==> config.mk <==
export PLATFORM = ihp-sg13g2
export DESIGN_NAME = l2_flush_sequencer
export DESIGN_NICKNAME = d
export VERILOG_FILES = /design/src/rtl/l2_flush_sequencer.sv
export SDC_FILE = /design/constraint.sdc
export NUM_CORES = 1
export LEC_CHECK = 0
export ABC_AREA = 0
export BUFFER_PORTS_ARGS = -buffer_cell sg13g2_buf_2
export CAP_MARGIN = 25
export CORE_MARGIN = 20
export CORE_UTILIZATION = 49
export DETAILED_ROUTE_END_ITERATION = 10
export GPL_TIMING_DRIVEN = 0
export PLACE_DENSITY_LB_ADDON = 0.12
export SLEW_MARGIN = 20
export SYNTH_ARGS = -nofsm -noshare
export SYNTH_HDL_FRONTEND = slang
export SYNTH_SLANG_ARGS = --single-unit
==> constraint.sdc <==
create_clock -name clk -period 1.2 [get_ports clk]
set_clock_uncertainty 0.05 [all_clocks]
set_input_delay 0.24 -clock clk [delete_from_list [all_inputs] [get_ports clk]]
set_output_delay 0.24 -clock clk [all_outputs]
set_load 0.01 [all_outputs]
==> src/rtl/l2_flush_sequencer.sv <==
// L2 flush sequencer: walks every set/way, probes each line, evicts eligible lines, drains MSHRs.
// Optional eviction counter port evict_cnt is enabled by defining L2_FLUSH_STATS_EN.
module l2_flush_sequencer #(
  parameter int unsigned SETS     = 256,
  parameter int unsigned WAYS     = 8,
  parameter int unsigned SET_BITS = $clog2(SETS),
  parameter int unsigned WAY_BITS = $clog2(WAYS)
) (
  input  logic                clk,
  input  logic                rst,
  input  logic                flush_valid,
  input  logic                flush_i,
  output logic                flush_ready,
  input  logic                fwd_pending,
  output logic                rd_req_valid,
  input  logic                rd_rsp_valid,
  input  logic                rd_line_valid,
  input  logic                rd_hprot,
  output logic                evict_valid,
  input  logic                evict_ready,
  input  logic                mshr_full,
  input  logic                mshr_empty,
  output logic [SET_BITS-1:0] flush_set,
  output logic [WAY_BITS-1:0] flush_way,
  output logic                ongoing_flush,
  output logic                flush_done
`ifdef L2_FLUSH_STATS_EN
  ,
  output logic [15:0]         evict_cnt
`endif
);

  typedef enum logic [2:0] {
    IDLE,
    PROBE,
    CHECK,
    EVICT,
    DRAIN,
    DONE
  } state_t;

  state_t              state_q;
  logic                flush_all_q;

  logic                accept_c;
  logic                eligible_c;
  logic                last_way_c;
  logic                last_line_c;
  logic                advance_c;
  logic                evict_fire_c;
  logic [SET_BITS-1:0] nxt_set_c;
  logic [WAY_BITS-1:0] nxt_way_c;

  // Next set/way of the walk and the conditions that move it forward.
  always_comb begin
    accept_c     = (state_q == IDLE) && flush_valid && flush_ready;
    eligible_c   = rd_line_valid && (flush_all_q || rd_hprot);
    evict_fire_c = (state_q == EVICT) && evict_valid && evict_ready;
    last_way_c   = (flush_way == WAY_BITS'(WAYS - 1));
    last_line_c  = last_way_c && (flush_set == SET_BITS'(SETS - 1));
    nxt_way_c    = last_way_c ? '0 : flush_way + WAY_BITS'(1);
    nxt_set_c    = last_way_c ? flush_set + SET_BITS'(1) : flush_set;
    advance_c    = ((state_q == CHECK) && rd_rsp_valid && !eligible_c) || evict_fire_c;
  end

  // Walk FSM; every output is a register updated here. Probe/evict requests are
  // raised one edge ahead using the stall inputs sampled at that edge.
  always_ff @(posedge clk or posedge rst) begin
    if (rst) begin
      state_q       <= IDLE;
      flush_all_q   <= 1'b0;
      flush_ready   <= 1'b0;
      rd_req_valid  <= 1'b0;
      evict_valid   <= 1'b0;
      flush_set     <= '0;
      flush_way     <= '0;
      ongoing_flush <= 1'b0;
      flush_done    <= 1'b0;
`ifdef L2_FLUSH_STATS_EN
      evict_cnt     <= '0;
`endif
    end else begin
      flush_done <= 1'b0;
      case (state_q)
        IDLE: begin
          if (accept_c) begin
            flush_all_q   <= flush_i;
            flush_set     <= '0;
            flush_way     <= '0;
            ongoing_flush <= 1'b1;
            flush_ready   <= 1'b0;
            rd_req_valid  <= !fwd_pending;
            state_q       <= PROBE;
          end else begin
            flush_ready <= 1'b1;
          end
        end
        PROBE: begin
          if (rd_req_valid) begin
            rd_req_valid <= 1'b0;
            state_q      <= CHECK;
          end else begin
            rd_req_valid <= !fwd_pending;
          end
        end
        CHECK: begin
          if (rd_rsp_valid && eligible_c) begin
            evict_valid <= !mshr_full && !fwd_pending;
            state_q     <= EVICT;
          end
        end
        EVICT: begin
          if (!evict_valid) begin
            evict_valid <= !mshr_full && !fwd_pending;
          end else if (evict_ready) begin
            evict_valid <= 1'b0;
          end
        end
        DRAIN: begin
          if (mshr_empty) begin
            flush_done <= 1'b1;
            state_q    <= DONE;
          end
        end
        DONE: begin
          ongoing_flush <= 1'b0;
          flush_ready   <= 1'b1;
          state_q       <= IDLE;
        end
        default: state_q <= IDLE;
      endcase

      // Step to the next line, or to the drain once the final line is done.
      if (advance_c) begin
        flush_set    <= nxt_set_c;
        flush_way    <= nxt_way_c;
        rd_req_valid <= !last_line_c && !fwd_pending;
        state_q      <= last_line_c ? DRAIN : PROBE;
      end

`ifdef L2_FLUSH_STATS_EN
      if (accept_c) begin
        evict_cnt <= '0;
      end else if (evict_fire_c && (evict_cnt != 16'hFFFF)) begin
        evict_cnt <= evict_cnt + 16'd1;
      end
`endif
    end
  end

endmodule

==> metrics.txt, run 1 <==
status complete, no violations; syn nets between 100 and 150; worst path required time 1230 ps; Slew Limit Fails 0; max-fanout violation count 0; synth unique cells 27; fin util 0.649; TritonRoute pass-1 iters 4; hold path depth 2; die height about 110 um; Iteration-0 DRC Markers 54; Metal3 usage 0.0874; Post-Syn Instances between 100 and 150; share of cells above drive strength 1 0.266; crit path kind flop to flop; Hold Path Sink flush_done; maxcap violations 0; total CTS buffers 5; TritonCTS clock tree built; Yosys warnings 1; final number of hold-violating endpoints 0; Root Buffer buf_2; Metal2 usage 0.160; Clock Pin Slew Worst Setup and Hold Paths ~60 ps; Residual DRC 0; routed wire length 4370 um; core region area approximately 4000 um2; floorplan row count 16; slowest CP cell dfrbpq_2; Setup crit start state_q[0]; Metal4 WL roughly 120 um; FF-to-FF Start state_q[0]; crit path DAT between 1000 and 1500 ps; synthesized area 2070 um2; tap cells 0; Metal2 wire length around 2400 um; GR Overflow Total 0; clock tree buffer depth 2; Min-Delay Path Class input port to flop; most frequent cells in the layout 34 x buf_2, 18 x buf_1, 18 x dfrbpq_1; RSZ-0062 raised after global routing true; Metal4 global-route usage 0; Initial Util 0.528; flop2flop setup slack approximately 36 ps; cell taking the most area after synthesis dfrbpq_1; clk sink count 20; type of origin of the critical path flop; GPL Wtd Cong 0.493; maximum level of the CTS H-tree 2; Vias approximately 1100; Crit. End Element flop; Die ar. 11000 um2; largest net degree at the start of global routing 9; fmax between 800 and 900 MHz; ANT nets after route 0; post-layout min period between 1000 and 1500 ps; final worst path period share 0.970; initial antenna violation count 0; PortBufs 26; vias per cell between 6 and 7; WL Metal3 ~1900 um; most common cell after layout, fill and taps aside buf_2; power density over the cells between 700 and 800 nW/um2; Mean Syn Cell Area approximately 15 um2; reg-to-reg endpoint flush_set[2]; maximum vdd drop 0.00550 V; Worst Tran Pin Value 247 ps; synth top area cells dfrbpq_1 47%, o21ai_1 6.1%, a21oi_1 5.7%; Die W between 100 and 150 um; Final HPWL DP roughly 3300 um; CP Max Fanout 7; crit-path cells nand3_1 > or2_2 > a21o_1 > buf_8 > or3_1 > a21oi_1; P&R area growth vs syn 22.8%; hold path start mshr_empty; R2R cell count 6; # diodes 0; GRT Overall Usage 0.0594; # hold bufs at CTS 0; GR peak layer Metal2; LEAKAGE 99.0 nW; Synth top area share 0.473; Max stage delay on crit path about 250 ps; Wirelength per Cell roughly 24 um; vias in the first global route 1111; relative slew slack 0.901; global-route wire length before repair 7110 um; setup_tns 0 ps; I/O Pins 27; worst skew pair latency about 200 ps; Most used DFF post-synth dfrbpq_1; Final setup viols 0; Synth Register Bits 20; nets roughly 200; Seq/Total Area, Yosys 0.473
-- Yosys cell counts, types with 3 or more instances --
master    number
inv_1          8
buf_1          3
nand2_1       12
nand4_1        5
nor3_1         8
o21ai_1       14
a21oi_1       13
a21o_1         5
nand2b_1       4
nor2_1         8
and2_1         4
nor2b_1        6
and3_1         3
dfrbpq_1      20
nand3_1        5
-- cell families after synthesis --
family / count (synthesis) / share of synthesized area
simple gates: 61 / 0.266
compound gates: 36 / 0.175
flops: 20 / 0.473
buf+inv: 14 / 0.0500
mux: 3 / 0.0280
xor+xnor: 1 / 0.00701
-- per-layer routing --
metal   vias to the layer above  part of all wire
Metal3                       34              0.43
Metal4                        0             0.028
Metal5                        -                 0
Metal2                      488              0.54
Metal1                      591                 -
-- critical path, delay by kind of cell, from the launching register on --
family                 cells  cell delay [ps]
buffers and inverters      1               90
flip-flops                 1              250
AO/OA/AOI/OAI              2              220
AND/OR/NAND/NOR            3              430
-- where the power goes --
group | total (mW) | switching (mW) | internal, mW
Clock | 0.226 | 0.143 | 0.0829
Combinational | 0.615 | 0.340 | 0.276
Sequential | 1.16 | 0.0809 | 1.08
-- worst max path at each step --
stage                         endpoint  slack [ps]  depth (start not counted)
after global placement    flush_set[6]        -290                          6
after detailed placement  flush_set[5]        -320                          6
after global routing      flush_set[2]         -30                          7
after floorplan           flush_set[6]         -20                          5
after CTS                 flush_set[6]           9                          5
final                     flush_set[2]          40                          6
-- timing repair --
| item | in CTS | in global routing |
|---|---|---|
| setup buffers | 8 | 6 |
| endpoints found under the setup margin | 14 | 10 |
| resized for setup | 4 | 8 |
| pin swaps | 7 | 9 |
| endpoints found under the hold margin | 0 | 0 |
-- flip-flops by register name (all words and copies together) (netlist names) --
signal         count
flush_done         1
flush_set          8
ongoing_flush      1
evict_valid        1
rd_req_valid       1
flush_way          3
state_q            3
flush_all_q        1
flush_ready        1
-- area by class of cell --
type	count	area, um2
Buffer	4	54.4
Clock buffer	5	45.4
Fill cell	209	1380
Inverter	8	43.5
Multi-Input combinational cell	101	1020
Sequential cell	20	983
Timing Repair Buffer	46	392
-- through the flow --
step	area [um2]	cells	hold WS [ps]	total power [mW]	setup slack, ps
2_1_floorplan	2070	135	247	1.52	-15.3
6_report	2540	184	149	2.01	36.3
5_1_grt	2540	184	134	2.12	-30.7
3_5_place_dp	2350	167	233	1.72	-323
4_1_cts	2460	178	147	1.97	9.48
3_3_place_gp	2310	161	237	1.67	-286
Power figures use the tool's default switching activity.
==> run 2, diff against run 1 <==
CORE_ASPECT_RATIO = 1.1   (was unset)
CORE_UTILIZATION = 40   (was 49)
==> metrics.txt, run 2 (synthesized netlist as in run 1, its figures left out) <==
Worst Tran Pin Value 233 ps; type of origin of the critical path flop; LEAKAGE 154 nW; Max stage delay on crit path ~240 ps; Metal4 global-route usage 0.00302; flop2flop setup slack -7 ps; Vias around 1200; Metal2 wire length 2640 um; final worst path period share 1.01; Root Buffer buf_4; most common cell after layout, fill and taps aside buf_2; Metal4 WL 306 um; most frequent cells in the layout 29 x buf_2, 23 x buf_1, 18 x dfrbpq_1; Clock Pin Slew Worst Setup and Hold Paths approximately 40 ps; I/O Pins 27; die height 115 um; clk sink count 20; maxcap violations 0; Metal2 usage 0.145; top flop regs flush_set x8, flush_way x3, state_q x3; fill count between 200 and 300; crit path DAT between 1000 and 1500 ps; largest net degree at the start of global routing 9; total CTS buffers 5; post-layout min period approximately 1200 ps; Clk pwr share 0.144; nets between 200 and 250; status finished with violations; FF-to-FF Start state_q[0]; Reg power frac 0.539; GR Overflow Total 0; GPL Wtd Cong approximately 0.50; # hold bufs at CTS 0; Largest Register flush_set; # diodes 0; power density over the cells 822 nW/um2; slowest CP cell dfrbpq_2; maximum vdd drop just under 0.006 V; PortBufs 26; CP bufs+invs 1; RSZ-0062 raised after global routing true; relative slew slack 0.907; Residual DRC 0; P_sw approximately 620 uW; Hold Path Sink flush_done; vias per cell approximately 6.4; Final WS setup -7.45 ps; Slew Limit Fails 0; setup_tns -7.45 ps; floorplan row count 19; fin util 0.537; share of cells above drive strength 1 0.275; maximum level of the CTS H-tree 2; cell family with most CP delay simple AND/OR/NAND/NOR gates; Final setup viols 1; global-route wire length before repair about 7200 um; final number of hold-violating endpoints 0; core region area 4900 um2; crit-path cells nand3_1 > or2_2 > a21o_1 > buf_8 > or3_1 > a21oi_2; TritonRoute pass-1 iters 4; CP Max Fanout 7; GRT Overall Usage 0.0526; TritonCTS clock tree built; GR peak layer Metal2; Die ar. 12500 um2; Int Power between 1.5 and 2 mW; initial antenna violation count 0; Final HPWL DP approximately 3300 um; hold path depth 2; Initial Util 0.423; Min-Delay Path Class input port to flop; Iteration-0 DRC Markers between 60 and 70; clock tree buffer depth 2; R2R cell count 6; P&R area growth vs syn 26.9%; worst slack, placed -356 ps; max-fanout violation count 0; reg-to-reg endpoint flush_set[4]; vias in the first global route ~1100; Wirelength per Cell approximately 26 um; Die W between 100 and 150 um; routed wire length approximately 4800 um; worst path required time about 1200 ps; crit path kind flop to flop; max reg flops 8; Metal3 usage 0.0726; Crit. End Element flop; fmax between 800 and 900 MHz; Crit path depth 6; WL Metal3 roughly 1900 um; hold path start mshr_empty; tap cells 0; switching share of total power 0.286; Logic pwr share 0.317; failing checks negative setup slack; ANT nets after route 0; worst skew pair latency approximately 190 ps
==> run 2: cell count changes in the layout (fill, tap and decap cells not counted), sizes merged <==
cell | previous run | this run
buf | 55 | 60
==> run 2: cell type report <==
type	count	area [um2]	area share
Multi-Input combinational cell	101	1040	0.394
Sequential cell	20	983	0.374
Timing Repair Buffer	52	452	0.172
Clock buffer	5	72.6	0.0276
Inverter	8	43.5	0.0166
Buffer	3	39.9	0.0152
==> run 2: metal layers <==
metal,vias up,share of wire
Metal2,557,0.55
Metal4,0,0.063
Metal3,44,0.39
Metal5,-,0
Metal1,602,-
==> run 2: worst reg2reg max path, stage by stage, from the launching register on <==
cell	delay [ps]
dfrbpq_2	240
nand3_1	160
or2_2	200
a21o_1	140
buf_8	90
or3_1	140
a21oi_2	70
==> run 2: stage by stage <==
| step | cells | total power, mW | cell area [um2] | hold slack, ps |
|---|---|---|---|---|
| 6_report | 189 | 2.16 | 2630 | 159 |
| 4_1_cts | 182 | 2.09 | 2560 | 152 |
| 3_3_place_gp | 161 | 1.69 | 2310 | 236 |
| 3_5_place_dp | 167 | 1.72 | 2350 | 241 |
| 5_1_grt | 189 | 2.27 | 2630 | 143 |
| 2_1_floorplan | 135 | 1.52 | 2070 | 247 |
==> run 2: worst max-delay path by stage <==
stage                      startpoint            to  slack (ps)
after floorplan              rd_hprot  flush_set[6]         -20
final                      state_q[0]  flush_set[4]          -7
after global placement    flush_valid  flush_way[2]        -300
after detailed placement   state_q[1]  flush_way[1]        -360
after CTS                  state_q[2]  flush_set[2]         0.9
after global routing       state_q[0]  flush_set[4]         -50
==> run 2: power groups by stage <==
stage	logic [mW]	registers (mW)	clock network, mW
2_1_floorplan	0.361	1.16	0
3_3_place_gp	0.530	1.16	0
3_5_place_dp	0.554	1.16	0
4_1_cts	0.615	1.16	0.319
5_1_grt	0.747	1.18	0.346
6_report	0.685	1.16	0.311
==> run 2: repair_timing <==
item                                    CTS  global route
resized for setup                        10             7
pin swaps                                 9             6
setup buffers                            12             8
endpoints found under the setup margin   14            15
==> run 3, diff against run 2 <==
clock period = 1.28 ns   (was 1.2 ns; I/O delays follow)
==> metrics.txt, run 3 (synthesized netlist as in run 1, its figures left out) <==
Metal2 usage 0.140; R2R cell count 8; clock tree buffer depth 2; P&R area growth vs syn 22.1%; Root Buffer buf_4; largest net degree at the start of global routing 9; GR peak layer Metal2; crit path DAT 1250 ps; max-fanout violation count 0; final worst path period share 0.959; post-layout min period around 1200 ps; GR Overflow Total 0; die height ~120 um; Wirelength per Cell about 25 um; Initial Util 0.423; GPL Wtd Cong 0.497; Min-Delay Path Class input port to flop; # hold bufs at CTS 0; total CTS buffers 5; worst path required time approximately 1300 ps; Iteration-0 DRC Markers 54; final number of hold-violating endpoints 0; tap cells 0; Crit. End Element flop; global-route wire length before repair ~7000 um; ANT nets after route 0; Die W 109 um; Metal3 usage 0.0738; most common cell after layout, fill and taps aside buf_2; status complete, no violations; max reg flops 8; vias in the first global route around 1100; Final setup viols 0; fin util 0.516; Metal4 global-route usage 0; hold path depth 2; Clock Pin Slew Worst Setup and Hold Paths 40 ps; maxcap violations 0; share of cells above drive strength 1 0.256; floorplan row count 19; Slew Limit Fails 0; TritonCTS clock tree built; crit path kind flop to flop; PortBufs 26; Final WS setup about 52 ps; CP Max Fanout 8; WL Metal3 around 1800 um; # diodes 0; power density over the cells 775 nW/um2; Die ar. around 13000 um2; Metal4 WL between 150 and 200 um; vias per cell between 6 and 7; most frequent cells in the layout 28 x buf_2, 19 x dfrbpq_1, 14 x o21ai_1; fmax 815 MHz; relative slew slack 0.899; top flop regs flush_set x8, flush_way x3, state_q x3; Final HPWL DP 3290 um; Metal2 wire length 2610 um; type of origin of the critical path flop; Worst Tran Pin Value 252 ps; clk sink count 20; routed wire length between 4000 and 5000 um; LEAKAGE roughly 160 nW; I/O Pins 27; TritonRoute pass-1 iters 4; maximum vdd drop about 0.0037 V; worst skew pair latency 200 ps; Vias about 1100; core region area between 4000 and 5000 um2; maximum level of the CTS H-tree 2; Residual DRC 0; GRT Overall Usage 0.0513; initial antenna violation count 0; Largest Register flush_set; nets 193; worst slack, placed -261 ps
-- run 3: cell types whose count changed in the layout (fill, tap and decap cells not counted), moves of 2 or more --
cell	before	now
a21oi_1	11	13
buf_1	23	13
buf_8	2	0
a21oi_2	3	1
nor3_2	2	0
nor3_1	6	8
buf_4	6	10
-- run 3: metal layers --
layer,vias to the layer above,share of wire
Metal1,580,-
Metal2,514,0.57
Metal3,38,0.39
Metal4,0,0.036
Metal5,-,0
-- run 3: power by group --
| group | internal, mW | total, mW | switching [mW] |
|---|---|---|---|
| clock network | 0.144 | 0.298 | 0.154 |
| logic | 0.255 | 0.574 | 0.319 |
| registers | 1.02 | 1.09 | 0.0721 |
| total | 1.41 | 1.96 | 0.545 |
-- run 3: critical path, stage by stage (launching register included) --
cell      delay, ps
dfrbpq_1        170
buf_4            80
buf_4            90
nand2b_2        120
or2_2           170
a21o_1          120
buf_4            90
or3_1           140
a21oi_1          70
-- run 3: final cells by class --
cell class | instances | area, um2
Fill cell | 303 | 2370
Multi-Input combinational cell | 101 | 1010
Sequential cell | 20 | 982
Timing Repair Buffer | 42 | 376
Clock buffer | 5 | 72.6
Buffer | 4 | 45.4
Inverter | 8 | 43.5
-- run 3: final timing paths --
| kind | start | endpoint | slack (ps) |
|---|---|---|---|
| min in group asynchronous | rst | state_q[0] | 400 |
| max in group asynchronous | rst | flush_way[1] | 460 |
| min reg2reg | ongoing_flush | ongoing_flush | 260 |
| max | state_q[2] | flush_set[2] | 50 |
| min | mshr_empty | flush_done | 170 |
| max reg2reg | state_q[2] | flush_set[2] | 50 |
-- run 3: per-stage QoR --
step	instance area (um2)	std cells	hold slack, ps	setup TNS, ps	power (mW)
finish	2530	180	174	0	1.96
global route	2530	180	161	-5.91	2.08
CTS	2470	175	162	0	1.93
detailed placement	2350	167	251	-2600	1.61
global placement	2310	161	238	-2340	1.58
floorplan	2070	135	247	0	1.43
-- run 3: timing repair --
action                     in CTS  in global routing
setup endpoints to repair      14                 11
setup buffers                   4                  6
gates resized for setup         3                  5
pin swaps                       4                  5
